==> config.mk <==
export PLATFORM = ihp-sg13g2
export DESIGN_NAME = ssd_capture
export DESIGN_NICKNAME = d
export VERILOG_FILES = /design/src/rtl/ssd_capture_pkg.sv /design/src/rtl/ssd_seg_decode.sv /design/src/rtl/ssd_capture.sv
export SDC_FILE = /design/constraint.sdc
export NUM_CORES = 1
export LEC_CHECK = 0
export BUFFER_PORTS_ARGS = -buffer_cell sg13g2_buf_2
export CORE_UTILIZATION = 59
export CTS_CLUSTER_DIAMETER = 100
export DETAILED_ROUTE_END_ITERATION = 6
export GPL_TIMING_DRIVEN = 0
export PLACE_DENSITY = 0.82
export SYNTH_ARGS = -nofsm -noshare
export SYNTH_HDL_FRONTEND = slang
export SYNTH_SLANG_ARGS = --single-unit
export TNS_END_PERCENT = 10
==> constraint.sdc <==
create_clock -name clk -period 3.1 [get_ports clk]
set_clock_uncertainty 0.05 [all_clocks]
set_input_delay 0.465 -clock clk [delete_from_list [all_inputs] [get_ports clk]]
set_output_delay 0.465 -clock clk [all_outputs]
set_load 0.005 [all_outputs]
==> src/rtl/ssd_capture_pkg.sv <==
// Shared constants for the seven-segment capture path: segment codes, anode selects, FSM states.
package ssd_capture_pkg;

  localparam int SSD_RATE_W = 16;

  // Active-low segment patterns {g,f,e,d,c,b,a} for nibbles 0..F, shared with the encoder side
  localparam logic [6:0] SSD_SEG_CODE [16] = '{
    7'h40, 7'h79, 7'h24, 7'h30, 7'h19, 7'h12, 7'h02, 7'h78,
    7'h00, 7'h10, 7'h08, 7'h03, 7'h46, 7'h21, 7'h06, 7'h0E
  };

  localparam logic [3:0] SSD_AN_D0  = 4'b1110;
  localparam logic [3:0] SSD_AN_D1  = 4'b1101;
  localparam logic [3:0] SSD_AN_D2  = 4'b1011;
  localparam logic [3:0] SSD_AN_D3  = 4'b0111;
  localparam logic [3:0] SSD_AN_OFF = 4'b1111;

  typedef enum logic [1:0] {
    SSD_CAP_IDLE  = 2'd0,
    SSD_CAP_TRACK = 2'd1,
    SSD_CAP_HOLD  = 2'd2
  } ssd_cap_state_t;

  // Returns {exactly_one_low, digit_index}
  function automatic logic [2:0] anode_decode(input logic [3:0] an);
    case (an)
      SSD_AN_D0: anode_decode = 3'b100;
      SSD_AN_D1: anode_decode = 3'b101;
      SSD_AN_D2: anode_decode = 3'b110;
      SSD_AN_D3: anode_decode = 3'b111;
      default:   anode_decode = 3'b000;
    endcase
  endfunction

endpackage

==> src/rtl/ssd_seg_decode.sv <==
// Combinational seven-segment to nibble decoder; valid is low for codes outside the hex table.
module ssd_seg_decode
  import ssd_capture_pkg::*;
(
  input  logic [6:0] seg,
  output logic       valid,
  output logic [3:0] nibble
);

  logic [15:0] hit;

  genvar gi;
  generate
    for (gi = 0; gi < 16; gi++) begin : g_match
      assign hit[gi] = (seg == SSD_SEG_CODE[gi]);
    end
  endgenerate

  // Table entries are distinct, so at most one hit bit is set
  always_comb begin
    valid  = |hit;
    nibble = 4'h0;
    for (int i = 0; i < 16; i++) begin
      if (hit[i]) nibble = 4'(i);
    end
  end

endmodule

==> src/rtl/ssd_capture.sv <==
// Samples a scanned 4-digit SSD bus and rebuilds the displayed hex frame.
// Optional SSD_CAPTURE_DP_EN adds dp_bits (lit decimal points per digit).
module ssd_capture
  import ssd_capture_pkg::*;
#(
  parameter int RATE_W = SSD_RATE_W
) (
  input  logic              clk,
  input  logic              rst,
  input  logic [RATE_W-1:0] stable,
  input  logic              clr,
  input  logic [3:0]        anode,
  input  logic [6:0]        seg,
  input  logic              dp,
  output logic [15:0]       digits,
  output logic              frame_valid,
  output logic [3:0]        bad_mask,
  output logic              err_anode,
  output logic              err_seg
`ifdef SSD_CAPTURE_DP_EN
  ,
  output logic [3:0]        dp_bits
`endif
);

  logic [3:0]        s_anode, p_anode;
  logic [6:0]        s_seg, p_seg;
  logic              s_dp, p_dp;
  ssd_cap_state_t    state;
  logic [RATE_W-1:0] count;
  logic [15:0]       shadow;
  logic [3:0]        bad_shadow, mask;
  logic [3:0]        mask_next, bad_next;
  logic [RATE_W-1:0] thr_m1;
  logic              changed, at_thr, eval, capture, one_low, multi_low, frame_done;
  logic [1:0]        idx;
  logic              dec_valid;
  logic [3:0]        dec_nib;

  ssd_seg_decode u_dec (
    .seg    (s_seg),
    .valid  (dec_valid),
    .nibble (dec_nib)
  );

  assign changed    = {s_anode, s_seg, s_dp} != {p_anode, p_seg, p_dp};
  assign thr_m1     = (stable == '0) ? '0 : stable - RATE_W'(1);
  // >= so that lowering stable below the running count still fires
  assign at_thr     = (count >= thr_m1);
  assign eval       = (state == SSD_CAP_TRACK) && !changed && at_thr;
  assign {one_low, idx} = anode_decode(s_anode);
  assign multi_low  = (s_anode != SSD_AN_OFF) && !one_low;
  assign capture    = eval && one_low;
  assign frame_done = (mask == 4'hF);

  always_comb begin
    mask_next = frame_done ? 4'h0 : mask;
    bad_next  = frame_done ? 4'h0 : bad_shadow;
    if (capture) begin
      mask_next[idx] = 1'b1;
      bad_next[idx]  = !dec_valid;
    end
    if (clr) begin
      mask_next = 4'h0;
      bad_next  = 4'h0;
    end
  end

  always_ff @(posedge clk or posedge rst) begin
    if (rst) begin
      s_anode     <= SSD_AN_OFF;
      p_anode     <= SSD_AN_OFF;
      s_seg       <= 7'h7F;
      p_seg       <= 7'h7F;
      s_dp        <= 1'b1;
      p_dp        <= 1'b1;
      state       <= SSD_CAP_IDLE;
      count       <= '0;
      shadow      <= '0;
      bad_shadow  <= '0;
      mask        <= '0;
      digits      <= '0;
      frame_valid <= 1'b0;
      bad_mask    <= '0;
      err_anode   <= 1'b0;
      err_seg     <= 1'b0;
    end else begin
      s_anode <= anode;
      s_seg   <= seg;
      s_dp    <= dp;
      p_anode <= s_anode;
      p_seg   <= s_seg;
      p_dp    <= s_dp;

      if (changed) begin
        count <= '0;
        state <= SSD_CAP_TRACK;
      end else if (state == SSD_CAP_TRACK) begin
        if (at_thr) begin
          state <= (s_anode == SSD_AN_OFF) ? SSD_CAP_IDLE : SSD_CAP_HOLD;
        end else if (count != '1) begin
          count <= count + RATE_W'(1);
        end
      end

      if (capture) shadow[idx*4 +: 4] <= dec_valid ? dec_nib : 4'h0;
      mask       <= mask_next;
      bad_shadow <= bad_next;

      err_seg   <= !clr && (err_seg   || (capture && !dec_valid));
      err_anode <= !clr && (err_anode || (eval && multi_low));

      frame_valid <= frame_done;
      if (frame_done) begin
        digits   <= shadow;
        bad_mask <= bad_shadow;
      end
    end
  end

`ifdef SSD_CAPTURE_DP_EN
  logic [3:0] dp_shadow;

  always_ff @(posedge clk or posedge rst) begin
    if (rst) begin
      dp_shadow <= '0;
      dp_bits   <= '0;
    end else begin
      if (capture) dp_shadow[idx] <= !s_dp;
      if (frame_done) dp_bits <= dp_shadow;
    end
  end
`endif

endmodule

; Word-level counts from Yosys, hierarchy flattened
; Index checks and enable logic that the tools add are counted.
[totals]
wordCells = 110
reg_bits = 89
inputBits = 31
[op_classes]
reduce_logical = 23
n_shift = 2
addsub = 3
n_mux = 36
magnitude_cmp = 3
bitwise_logic = 1
n_eq_ne = 26
[op_table]
columns = operator, count
row1 = 16-bit two-way mux, 5
row2 = 4-bit two-way mux, 15
row3 = 4-bit negation with 34-bit output, 1
row4 = 4-bit by 34-bit variable shift with 16-bit output (first input constant), 1
row5 = 4-bit by 34-bit variable part select with 16-bit output, 1
row6 = 7-bit equality test (second input constant), 4
row7 = 7-bit by 5-bit equality test with 1-bit output (second input constant), 3
row8 = 7-bit by 6-bit equality test with 1-bit output (second input constant), 3
row9 = 4-bit equality test (second input constant), 5
row10 = 16-bit by 1-bit adder with 16-bit output (second input constant), 1
row11 = 16-bit bitwise mux, 1
row12 = 16-bit >= comparator, 1
row13 = 16-bit logical NOT, 1
row14 = 16-bit inequality test (second input constant), 1
row15 = 16-bit OR reduction, 1
row16 = 16-bit by 1-bit subtractor with 16-bit output (second input constant), 1
row17 = 7-bit by 2-bit equality test with 1-bit output (second input constant), 2
row18 = 7-bit by 4-bit equality test with 1-bit output (second input constant), 2
row19 = 2-bit two-way mux, 6
row20 = 3-bit two-way mux, 4
row21 = 12-bit inequality test, 1
row22 = 3-bit one-hot mux with 4 select lines, 1
row23 = 1-bit logical AND, 9
row24 = 7-bit by 3-bit equality test with 1-bit output (second input constant), 1
row25 = other kinds (16), 23

; Longest topological paths before layout
; Gate-level depths: netlist (run 1).
[depth]
depth_word = 19
depth_mapped = 13

; Modules after synthesis
; Synthesis (run 1) repeated with hierarchy kept, for this count alone.
[unflattened]
hier_cells = 507
area_unflattened_um2 = 8893.8
[modules_own_cells]
columns = module, seq_area_each_um2, area_per_inst_um2, cells_each, n_inst
row1 = ssd_capture, 4360.0, 8266.1, 449, 1
row2 = ssd_seg_decode, 0.0, 627.7, 58, 1

; Least setup slack after synthesis (run 1)
; Ideal clock, no wire load.
[synth_timing]
path_type = input port to flip-flop
startpoint = in stable[5]
endpoint = reg count[11]
stages = 13
t_arrival_ns = 2.325
required_ns = 2.924
setup_ns = 0.126
slack_ns = 0.599
path_cell_list = buf_2 -> or3_2 -> buf_4 -> nor4_1 -> mux2_2 -> a221oi_1 -> nand3_1 -> o21ai_1 -> nor2_2 -> buf_8 -> nor4_2 -> a21o_1 -> a21oi_1
[synth_between]
elab_chain_cells = 5
word_cells_on_any_way = 6
cone_classes = add/sub: 1 / order compare: 1 / eq/ne: 1 / mux: 1 / reduce/logical: 2
[synth_rtl]
columns = element, line
row1 = "start, declared", ssd_capture.sv:10  ; input logic [RATE_W-1:0] stable,
row2 = 16-bit by 1-bit subtractor with 16-bit output or 16-bit logical NOT (tied branches), ssd_capture.sv:47  ; assign thr_m1 = (stable == '0) ? '0 : stable - RATE_W'(1);
row3 = 16-bit two-way mux (*), ssd_capture.sv:47
row4 = 16-bit >= comparator (*), ssd_capture.sv:49  ; assign at_thr = (count >= thr_m1);
row5 = 2-bit inequality test (no line) (*), --
row6 = 3-bit AND reduction (no line) (*), --
row7 = "end signal, assigned", ssd_capture.sv:102  ; count <= count + RATE_W'(1);
row8 = "end, declared", ssd_capture.sv:30  ; logic [RATE_W-1:0] count;
; Every way passes the cells marked *; elsewhere a longest branch is shown, timed or not.
; A chain may end at the register's enable or synchronous reset.

; Worst setup path after layout (run 1)
[layout_timing]
startpoint = in stable[5]
endpoint = reg count[9]
; The elaborated chain is that of the path after synthesis.

==> results of run 1 <==
## sequential cells by signal, summed over array words and instances, names as in the netlist
signal / cells
count: 16
digits: 16
shadow: 16
p_seg: 7
s_seg: 7
bad_mask: 4
bad_shadow: 4
mask: 4
p_anode: 4
s_anode: 4
state: 2
err_anode: 1
err_seg: 1
frame_valid: 1
p_dp: 1
s_dp: 1
## worst max-delay path by stage
stage               slack (ns)   endpoint  depth (start not counted)      start
floorplan                 0.60  count[11]                         13  stable[5]
global placement          0.27  count[11]                         12  stable[1]
detailed placement        0.09   count[4]                         14  stable[5]
CTS                       0.44   count[9]                         14  stable[5]
global route              0.25   count[4]                         14  stable[5]
finish                    0.41   count[9]                         14  stable[5]
## power by group
group / total, uW / switching, uW / internal [uW]
registers: 1560 / 5.63 / 1550
clock network: 680 / 285 / 396
logic: 116 / 67.4 / 48.3
## final cells by class
class,count,area (sq um)
fillers,701,4800
clock buffers,17,392
inverters,40,218
plain buffers,41,499
flip-flops and latches,89,4360
clock inverters,7,38.1
repair buffers,79,657
multi-input cells,343,3780
## layout by cell type, fill, tap and decap left out, types with 7 or more instances in the layout
| cell | netlist | final |
|---|---|---|
| sg13g2_a221oi_1 | 7 | 7 |
| sg13g2_a21oi_1 | 33 | 33 |
| sg13g2_nand4_1 | 9 | 9 |
| sg13g2_buf_1 | 23 | 56 |
| sg13g2_buf_2 | 2 | 48 |
| sg13g2_nor2_1 | 43 | 43 |
| sg13g2_buf_8 | 9 | 25 |
| sg13g2_xor2_1 | 16 | 16 |
| sg13g2_buf_4 | 6 | 7 |
| sg13g2_nor2b_1 | 13 | 13 |
| sg13g2_nor4_1 | 12 | 12 |
| sg13g2_nand3_1 | 16 | 16 |
| sg13g2_nand2_1 | 21 | 21 |
| sg13g2_mux2_1 | 39 | 39 |
| sg13g2_nor3_1 | 16 | 16 |
| sg13g2_o21ai_1 | 31 | 31 |
| sg13g2_xnor2_1 | 10 | 10 |
| sg13g2_a21o_1 | 9 | 9 |
| sg13g2_nand2b_1 | 20 | 20 |
| sg13g2_inv_1 | 40 | 47 |
| sg13g2_or2_1 | 7 | 7 |
| sg13g2_dfrbpq_1 | 89 | 89 |
## worst max-delay path: cells and delay by family
family,cells,cell delay [ns]
AOI/OAI and AO/OA,2,0.51
xor gates and xnor gates,1,0.12
buffers and inverters,4,0.44
muxes,1,0.26
and+or+nand+nor,6,1.06
## cells by family after synthesis
| family | after synthesis | synth area share |
|---|---|---|
| buffers and inverters | 81 | 0.0809 |
| flip-flops | 89 | 0.492 |
| XOR/XNOR | 26 | 0.0426 |
| AND/OR/NAND/NOR | 192 | 0.206 |
| AO/OA/AOI/OAI | 85 | 0.0960 |
| multiplexers | 40 | 0.0821 |
## stage by stage
stage	instances	util	worst slack [ns]
final	616	0.674	0.407
after global routing	616	0.674	0.250
after CTS	616	0.674	0.440
after detailed placement	592	0.645	0.0909
after global placement	559	0.629	0.274
after floorplan	513	-	0.599
## layer usage
| layer | track usage | vias up |
|---|---|---|
| Metal1 | - | 2037 |
| Metal2 | 0.223 | 1764 |
| Metal3 | 0.123 | 71 |
| Metal4 | 0 | 2 |
| Metal5 | 0 | - |
==> impl_metrics.py, run 1 <==
metrics = {
    "cts": {
        "numCtsBuffers": 17,
        "postCtsResizedCells": 0,
        "holdBufCountCts": 0,
        "cts_max_path_buffers": 2,
        "clock_pin_slew_on_the_worst_setup_and_hold_paths_ns": 0.03,
        "clock_latency_on_the_worst_skew_pair_ns": 0.33,
        "cts_setup_buffers": 0,
        "clock_tree_from_tritoncts": "built",
        "h_tree_level_count": 4,
        "cts_root_cell": "sg13g2_buf_4",
        "clock_sink_count": 89,
    },
    "drt": {
        "postRouteWirelength_mm": 14.9,
        "dr.first_iter.drc_count": 343,
        "drtPass1Iterations": 4,
        "detail_route.drc_violations": 0,
        "num_vias": 3874,
        "antenna_left": 0,
        "routedLengthmetal2_mm": 8.19,
        "routed-wl-metal4_microns": 309,
        "avgRoutedWirePerCell_microns": 24.1,
        "via_per_inst": 6.29,
        "top_layer": "Metal5",
        "metal3RoutedLength_mm": 6.35,
    },
    "sta": {
        "rsz_0062_raised_after_global_routing": "false",
        "layout_worst_path_cycle_share": 0.869,
        "setup_viol": 0,
        "relSlewSlack": 0.849,
        "timing_worst_slew_pin_value_ns": 0.379,
        "setup_total_negative_slack_ns": 0,
        "fmax_ghz": 0.371,
        "slew_violations": 0,
        "number_of_endpoints_with_negative_hold_slack_in_the_final_report": 0,
        "fanout_violations": 1,
        "finalHoldWorstSlack_ns": 0.158,
        "period_minus_slack_ns": 2.69,
    },
    "power": {
        "power-per-cell-area_nw_per_um2": 237,
        "power.leakage_uw": 0.361,
        "vdd.ir_drop.worst_v": 0.00441,
        "total_power_uw": 2360,
    },
    "floorplan": {
        "fp.dieW_microns": 158,
        "starting_density": 0.601,
        "fp.coreArea_sq_um": 14700,
        "well_tap_cell_count": 0,
        "dieHeight_microns": 158,
        "std_cell_rows": 32,
        "design.die.area_sq_um": 24800,
        "ios": 54,
    },
    "worst_hold_path": {
        "min_from": "s_seg[2]",
        "worst_hold_path_endpoint": "p_seg[2]",
        "hold_depth": 0,
        "hold_path_class": "reg2reg",
    },
    "worst_setup_path": {
        "worstSetupEndpointType": "register",
        "rr_startpoint": "s_seg[2]",
        "worstSetupStartpointType": "primary input",
        "worst-r2r-setup-slack_ns": 0.55,
        "cp_slowest_stage_delay_ns": 0.34,
        "worst-endpoint-required_ns": 3.26,
        "critPathSlowestCell": "sg13g2_nor4_1",
        "setup.worst_path.class": "in2reg",
        "timing.critical_path.cells": "buf_2 > or3_2 > buf_4 > nor4_1 > mux2_2 > a221oi_1 > nand3_1 > o21ai_1 > nor2_2 > buf_8 > buf_1 > nor3_1 > xnor2_1 > nor2_1",
        "max_fanout_on_critical_path": 8,
        "r2r.worst_path.cells": 12,
        "regToRegEndpoint": "shadow[1]",
        "arrival_ns": 2.86,
    },
    "logic_synthesis": {
        "synthesis.area_sq_um": 8860,
        "synth_warnings": 1,
        "synth_cell_types": 37,
        "seq_area_frac_synth": 0.492,
        "synth_cells": 513,
        "syn-mean-instance-area_sq_um": 17.3,
        "yosysTopAreaCell": "sg13g2_dfrbpq_1",
        "post-synth-top-count-cell": "sg13g2_dfrbpq_1",
        "yosys-top-cells-area": "sg13g2_dfrbpq_1 (49%), sg13g2_mux2_1 (8.0%), sg13g2_nor2_1 (3.5%), sg13g2_a21oi_1 (3.4%), sg13g2_o21ai_1 (3.2%)",
        "synthDominantCellAreaShare": 0.492,
        "synth_common_cells": "sg13g2_dfrbpq_1 (89), sg13g2_nor2_1 (43), sg13g2_inv_1 (40)",
        "syn_nets": 544,
        "yosys_most_used_dff": "sg13g2_dfrbpq_1",
        "synth.ff_latch_count": 89,
    },
    "finish": {
        "antenna_cells": 0,
        "finish.net_count": 642,
        "finalInstanceArea_sq_um": 9950,
        "area.growth.synth_to_final_pct": 12.3,
        "drive_above_1_share": 0.151,
    },
    "global_route": {
        "final_global_route_overflow_total": 0,
        "grt_first_pass_wirelength_mm": 24.4,
        "grt.total_usage": 0.0838,
        "largest_net_degree_at_the_start_of_global_routing": 17,
        "vias_in_the_first_global_route": 3951,
        "antenna_violations_before_repair": 0,
    },
    "place": {
        "detailed_place.area_sq_um": 9520,
        "detailed_place_hpwl_mm": 11.5,
        "placement.io_buffers": 46,
        "gp_congestion": 0.482,
    },
    "outcome": {
        "violated_checks": "max-fanout violations",
        "outcome": "complete, but fails checks",
    },
    "job": {
        "timing.max_cap.violations": 0,
    },
}
No activity file was read; power rests on OpenSTA's default activity.
==> inputs of run 2 (changes only) <==
--- a/config.mk
+++ b/config.mk
@@ -10,6 +10,7 @@
 export CTS_CLUSTER_DIAMETER = 100
 export DETAILED_ROUTE_END_ITERATION = 6
 export GPL_TIMING_DRIVEN = 0
+export MAX_ROUTING_LAYER = Metal4
 export PLACE_DENSITY = 0.82
 export SYNTH_ARGS = -nofsm -noshare
 export SYNTH_HDL_FRONTEND = slang
==> run 2 against run 1 <==
  * Die area unchanged
  * Sequential power about the same
  * First-iteration DRC count down 22%
  * Non-clock buffer count unchanged
  * Combinational power about the same
  * Sequential cell count unchanged
  * Count of clock-buffer cells in the layout unchanged
  * Sequential share of layout area unchanged
  * Final cell count unchanged
  * Power about the same
  * Clock power about the same
  * The run still ends with max-fanout violations unresolved
  * Wire length down 0.11%
  * Largest power group unchanged
==> impl_metrics.py, run 2 (synthesis results as in run 1) <==
metrics = {
    "finish": {
        "drive_above_1_share": 0.151,
        "layout.cells.most_common_list": "sg13g2_dfrbpq_1 (89), sg13g2_buf_1 (56), sg13g2_buf_2 (48)",
        "area.growth.synth_to_final_pct": 12.3,
        "regArea_sq_um": 4360,
        "most_frequent_standard_cell_in_the_layout_excluding_fill_and_tap_cells": "sg13g2_dfrbpq_1",
        "top_regs": "count x16, digits x16, shadow x16",
        "finish.net_count": 642,
        "antenna_cells": 0,
        "multi_input_area_sq_um": 3780,
        "fill_cells": 701,
    },
    "floorplan": {
        "dieHeight_microns": 158,
        "fp.dieW_microns": 158,
        "std_cell_rows": 32,
        "ios": 54,
        "well_tap_cell_count": 0,
        "starting_density": 0.601,
        "fp.coreArea_sq_um": 14700,
        "design.die.area_sq_um": 24800,
    },
    "sta": {
        "fmax_ghz": 0.377,
        "number_of_endpoints_with_negative_hold_slack_in_the_final_report": 0,
        "finalHoldWorstSlack_ns": 0.157,
        "slew_violations": 0,
        "rsz_0062_raised_after_global_routing": "false",
        "relSlewSlack": 0.847,
        "timing_worst_slew_pin_value_ns": 0.383,
        "layout_worst_path_cycle_share": 0.855,
        "setup_total_negative_slack_ns": 0,
        "fanout_violations": 1,
        "setup_viol": 0,
        "period_minus_slack_ns": 2.65,
    },
    "worst_setup_path": {
        "rr_startpoint": "s_seg[2]",
        "worstSetupEndpointType": "register",
        "arrival_ns": 2.82,
        "worst-endpoint-required_ns": 3.26,
        "max_fanout_on_critical_path": 8,
        "worstSetupStartpointType": "primary input",
        "critPathLaunch": "stable[5]",
        "setup.worst_path.class": "in2reg",
    },
    "global_route": {
        "final_global_route_overflow_total": 0,
        "largest_net_degree_at_the_start_of_global_routing": 17,
        "grt.total_usage": 0.116,
        "vias_in_the_first_global_route": 3975,
        "antenna_violations_before_repair": 0,
        "grt_first_pass_wirelength_mm": 24.5,
    },
    "cts": {
        "clock_tree_from_tritoncts": "built",
        "holdBufCountCts": 0,
        "cts_max_path_buffers": 2,
        "postCtsResizedCells": 0,
        "cts_root_cell": "sg13g2_buf_4",
        "clock_latency_on_the_worst_skew_pair_ns": 0.34,
        "clock_sink_count": 89,
        "h_tree_level_count": 4,
        "numCtsBuffers": 17,
        "cts_setup_buffers": 0,
        "clock_pin_slew_on_the_worst_setup_and_hold_paths_ns": 0.03,
    },
    "power": {
        "power.leakage_uw": 0.361,
        "vdd.ir_drop.worst_v": 0.00441,
        "power-per-cell-area_nw_per_um2": 237,
    },
    "drt": {
        "top_layer": "Metal4",
        "antenna_left": 0,
        "routedLengthmetal2_mm": 8.02,
        "routed-wl-metal4_microns": 459,
        "metal3RoutedLength_mm": 6.36,
        "drtPass1Iterations": 4,
        "num_vias": 3946,
        "detail_route.drc_violations": 0,
        "avgRoutedWirePerCell_microns": 24.1,
        "dr.first_iter.drc_count": 267,
        "postRouteWirelength_mm": 14.8,
        "via_per_inst": 6.41,
    },
    "job": {
        "timing.max_cap.violations": 0,
    },
    "place": {
        "placement.io_buffers": 46,
        "detailed_place_hpwl_mm": 11.5,
        "gp_congestion": 0.596,
    },
    "worst_hold_path": {
        "min_from": "s_seg[5]",
        "hold_path_class": "reg2reg",
    },
    "outcome": {
        "outcome": "complete, but fails checks",
        "violated_checks": "max-fanout violations",
    },
}
run 2: cell counts in the layout (fill, tap and decap cells not counted):
No cell type changed its count.
run 2: worst paths after layout:
check	depth (start not counted)	endpoint	slack, ns
min in group asynchronous	4	shadow[5]	0.58
worst min-delay path	0	p_seg[5]	0.16
worst max register to register	12	shadow[1]	0.53
max in group asynchronous	6	s_anode[2]	1.82
worst max-delay path	14	count[9]	0.45
worst min register to register	0	p_seg[5]	0.16
run 2: metrics by stage:
step / util / setup WS [ns] / cell area (sq um) / total power, uW / std cells
2_1_floorplan: - / 0.599 / 8860 / 1650 / 513
3_3_place_gp: 0.629 / 0.274 / 9280 / 1680 / 559
3_5_place_dp: 0.645 / 0.0909 / 9520 / 1690 / 592
4_1_cts: 0.674 / 0.440 / 9950 / 2370 / 616
5_1_grt: 0.674 / 0.249 / 9950 / 2430 / 616
6_report: 0.674 / 0.449 / 9950 / 2360 / 616
run 2: layer usage:
metal   GRT usage  vias to the layer above
Metal2      0.221                     1811
Metal3      0.125                      101
Metal1          -                     2034
Metal5          -                        -
Metal4          0                        0
run 2: worst max-delay path: stages:
cell and delay (ns):
sg13g2_buf_2 0.09, sg13g2_or3_2 0.20, sg13g2_buf_4 0.09, sg13g2_nor4_1 0.33
sg13g2_mux2_2 0.26, sg13g2_a221oi_1 0.24, sg13g2_nand3_1 0.19, sg13g2_o21ai_1 0.28
sg13g2_nor2_2 0.12, sg13g2_buf_8 0.10, sg13g2_buf_1 0.15, sg13g2_nor3_1 0.15
sg13g2_xnor2_1 0.12, sg13g2_nor2_1 0.04
run 2: report_power, final:
| group | internal [uW] | switching, uW | total (uW) |
|---|---|---|---|
| combinational | 48.3 | 67.2 | 116 |
| clock | 396 | 285 | 681 |
| sequential | 1550 | 5.56 | 1560 |
| total | 2000 | 358 | 2360 |
run 2: layout make-up:
cell class / count / area share
Sequential cell: 89 / 0.438
Multi-Input combinational cell: 343 / 0.380
Timing Repair Buffer: 79 / 0.0660
Buffer: 41 / 0.0502
Clock buffer: 17 / 0.0394
Inverter: 40 / 0.0219
Clock inverter: 7 / 0.00383
==> inputs of run 3 (changes only) <==
--- a/config.mk
+++ b/config.mk
@@ -6,12 +6,14 @@
 export NUM_CORES = 1
 export LEC_CHECK = 0
 export BUFFER_PORTS_ARGS = -buffer_cell sg13g2_buf_2
-export CORE_UTILIZATION = 59
+export CELL_PAD_IN_SITES_DETAIL_PLACEMENT = 1
+export CELL_PAD_IN_SITES_GLOBAL_PLACEMENT = 1
+export CORE_UTILIZATION = 48
 export CTS_CLUSTER_DIAMETER = 100
 export DETAILED_ROUTE_END_ITERATION = 6
 export GPL_TIMING_DRIVEN = 0
 export MAX_ROUTING_LAYER = Metal4
-export PLACE_DENSITY = 0.82
+export PLACE_DENSITY_LB_ADDON = 0.1
 export SYNTH_ARGS = -nofsm -noshare
 export SYNTH_HDL_FRONTEND = slang
 export SYNTH_SLANG_ARGS = --single-unit
==> constraint.sdc (replaced) <==
create_clock -name clk -period 3.1 [get_ports clk]
set_clock_uncertainty 0.05 [all_clocks]
set_input_delay 0.31 -clock clk [delete_from_list [all_inputs] [get_ports clk]]
set_output_delay 0.31 -clock clk [all_outputs]
set_load 0.005 [all_outputs]
==> run 3 against run 2 <==
  * The run still ends with max-fanout violations unresolved
  * Via count fell by 3.8%
  * Combinational power about the same
  * Non-clock buffer count is the same
  * Power increased by 0.12%
  * Utilization shrank 12 points
  * Critical path depth decreased by 2
  * Sequential cell count stayed put
  * Fmax rose by 3.9%
  * Count of clock-buffer cells in the layout stayed put
  * Sequential power about the same
  * Largest power group unchanged
==> impl_metrics.py, run 3 (synthesis results as in run 1) <==
metrics = {
    "cts": {
        "clock_latency_on_the_worst_skew_pair_ns": 0.34,
        "h_tree_level_count": 4,
        "cts_setup_buffers": 0,
        "postCtsResizedCells": 0,
        "clock_sink_count": 89,
        "numCtsBuffers": 17,
        "cts_root_cell": "sg13g2_buf_4",
        "cts_max_path_buffers": 2,
        "clock_tree_from_tritoncts": "built",
        "holdBufCountCts": 0,
        "clock_pin_slew_on_the_worst_setup_and_hold_paths_ns": 0.04,
    },
    "power": {
        "power.share.combinational": 0.050,
        "total_power_uw": 2360,
        "power-per-cell-area_nw_per_um2": 237,
        "cell_internal_pwr_uw": 2000,
        "net-switching-power_uw": 360,
        "vdd.ir_drop.worst_v": 0.00225,
        "p_clk_frac": 0.289,
        "power.leakage_uw": 0.491,
        "swShare": 0.153,
        "sequentialPowerShare": 0.661,
    },
    "place": {
        "detailed_place_hpwl_mm": 12.5,
        "gp_congestion": 0.582,
        "placement.io_buffers": 46,
    },
    "floorplan": {
        "dieHeight_microns": 171,
        "starting_density": 0.495,
        "std_cell_rows": 35,
        "fp.dieW_microns": 171,
        "well_tap_cell_count": 0,
        "design.die.area_sq_um": 29200,
        "fp.coreArea_sq_um": 17900,
        "ios": 54,
    },
    "sta": {
        "finalHoldWorstSlack_ns": 0.0273,
        "relSlewSlack": 0.848,
        "fanout_violations": 1,
        "fmax_ghz": 0.392,
        "layout_worst_path_cycle_share": 0.823,
        "setup_viol": 0,
        "period_minus_slack_ns": 2.55,
        "timing_worst_slew_pin_value_ns": 0.382,
        "number_of_endpoints_with_negative_hold_slack_in_the_final_report": 0,
        "slew_violations": 0,
        "setup_total_negative_slack_ns": 0,
        "rsz_0062_raised_after_global_routing": "false",
    },
    "drt": {
        "via_per_inst": 6.16,
        "drtPass1Iterations": 4,
        "postRouteWirelength_mm": 15.8,
        "dr.first_iter.drc_count": 155,
        "antenna_left": 0,
        "detail_route.drc_violations": 0,
        "avgRoutedWirePerCell_microns": 25.7,
        "num_vias": 3795,
    },
    "worst_setup_path": {
        "worstSetupStartpointType": "register",
        "cp_slowest_stage_delay_ns": 0.32,
        "cp_common_cell": "sg13g2_buf_1",
        "critPathSlowestCell": "sg13g2_nor2_1",
        "max_fanout_on_critical_path": 8,
        "worst-endpoint-required_ns": 3.27,
        "arrival_ns": 2.72,
        "worstSetupEndpointType": "register",
        "setup.worst_path.class": "reg2reg",
        "timing.critical_path.cells": "buf_1 > buf_1 > xor2_1 > nor4_1 > nand3_1 > dlygate4sd2_1 > buf_1 > nor3_1 > a221oi_1 > buf_1 > nor2_1 > mux2_1",
    },
    "outcome": {
        "outcome": "complete, but fails checks",
        "violated_checks": "max-fanout violations",
    },
    "finish": {
        "top_regs": "count x16, digits x16, shadow x16",
        "area.growth.synth_to_final_pct": 12.3,
        "antenna_cells": 0,
        "drive_above_1_share": 0.151,
        "utilization_after_layout": 0.555,
        "finish.net_count": 642,
        "fill_cells": 1191,
        "most_frequent_standard_cell_in_the_layout_excluding_fill_and_tap_cells": "sg13g2_dfrbpq_1",
        "layout.cells.most_common_list": "sg13g2_dfrbpq_1 (89), sg13g2_buf_1 (56), sg13g2_buf_2 (48)",
    },
    "global_route": {
        "vias_in_the_first_global_route": 4189,
        "final_global_route_overflow_total": 0,
        "grt_first_pass_wirelength_mm": 26.3,
        "largest_net_degree_at_the_start_of_global_routing": 17,
        "antenna_violations_before_repair": 0,
        "grt.total_usage": 0.106,
    },
    "job": {
        "timing.max_cap.violations": 0,
    },
    "worst_hold_path": {
        "hold_path_class": "in2reg",
    },
}
run 3: cell counts in the layout (fill, tap and decap cells not counted):
No cell type changed its count.
run 3: worst max-delay path: cells and delay by family, from the launching register on:
kind / cells / cell delay (ns)
DFF: 1 / 0.18
buffers and inverters: 5 / 0.88
and+or+nand+nor: 4 / 0.91
AOI/OAI and AO/OA: 1 / 0.07
xor gates and xnor gates: 1 / 0.10
muxes: 1 / 0.24
run 3: area by class of cell:
type                       count  area [sq um]  share of cell area
buffer                        41           499              0.0502
clock buffer                  17           392              0.0394
clock inverter                 7          38.1             0.00383
inverter                      40           218              0.0219
multi-input combinational    343          3780               0.380
sequential                    89          4360               0.438
timing repair buffer          79           657              0.0660
run 3: through the flow:
stage	instance area [sq um]	setup WS [ns]	std cells
detailed placement	9520	0.233	592
CTS	9950	0.510	616
floorplan	8860	0.754	513
global route	9950	0.272	616
global placement	9280	0.324	559
finish	9950	0.548	616
run 3: power by group through the flow:
| stage | logic (uW) | registers (uW) | clock network (uW) |
|---|---|---|---|
| floorplan | 75.8 | 1580 | 0 |
| global placement | 105 | 1580 | 0 |
| detailed placement | 118 | 1580 | 0 |
| CTS | 118 | 1560 | 700 |
| global route | 131 | 1560 | 742 |
| finish | 118 | 1560 | 682 |
run 3: final timing paths:
path                           from        end  slack, ns  cells past startpoint
setup / recovery           s_seg[2]  shadow[1]       0.55                     12
max in group asynchronous       rst       s_dp       1.93                      6
hold / removal               seg[0]   s_seg[0]       0.03                      2
hold reg to reg            s_seg[1]   p_seg[1]       0.15                      0
setup reg to reg           s_seg[2]  shadow[1]       0.55                     12
min in group asynchronous       rst  shadow[7]       0.44                      4
run 3: per-layer routing:
layer   routed length, microns  vias up  GRT usage
Metal5                       0        -          -
Metal4                      76        0          0
Metal3                    7060       23      0.124
Metal2                    8700     1739      0.190
Metal1                       -     2033          -
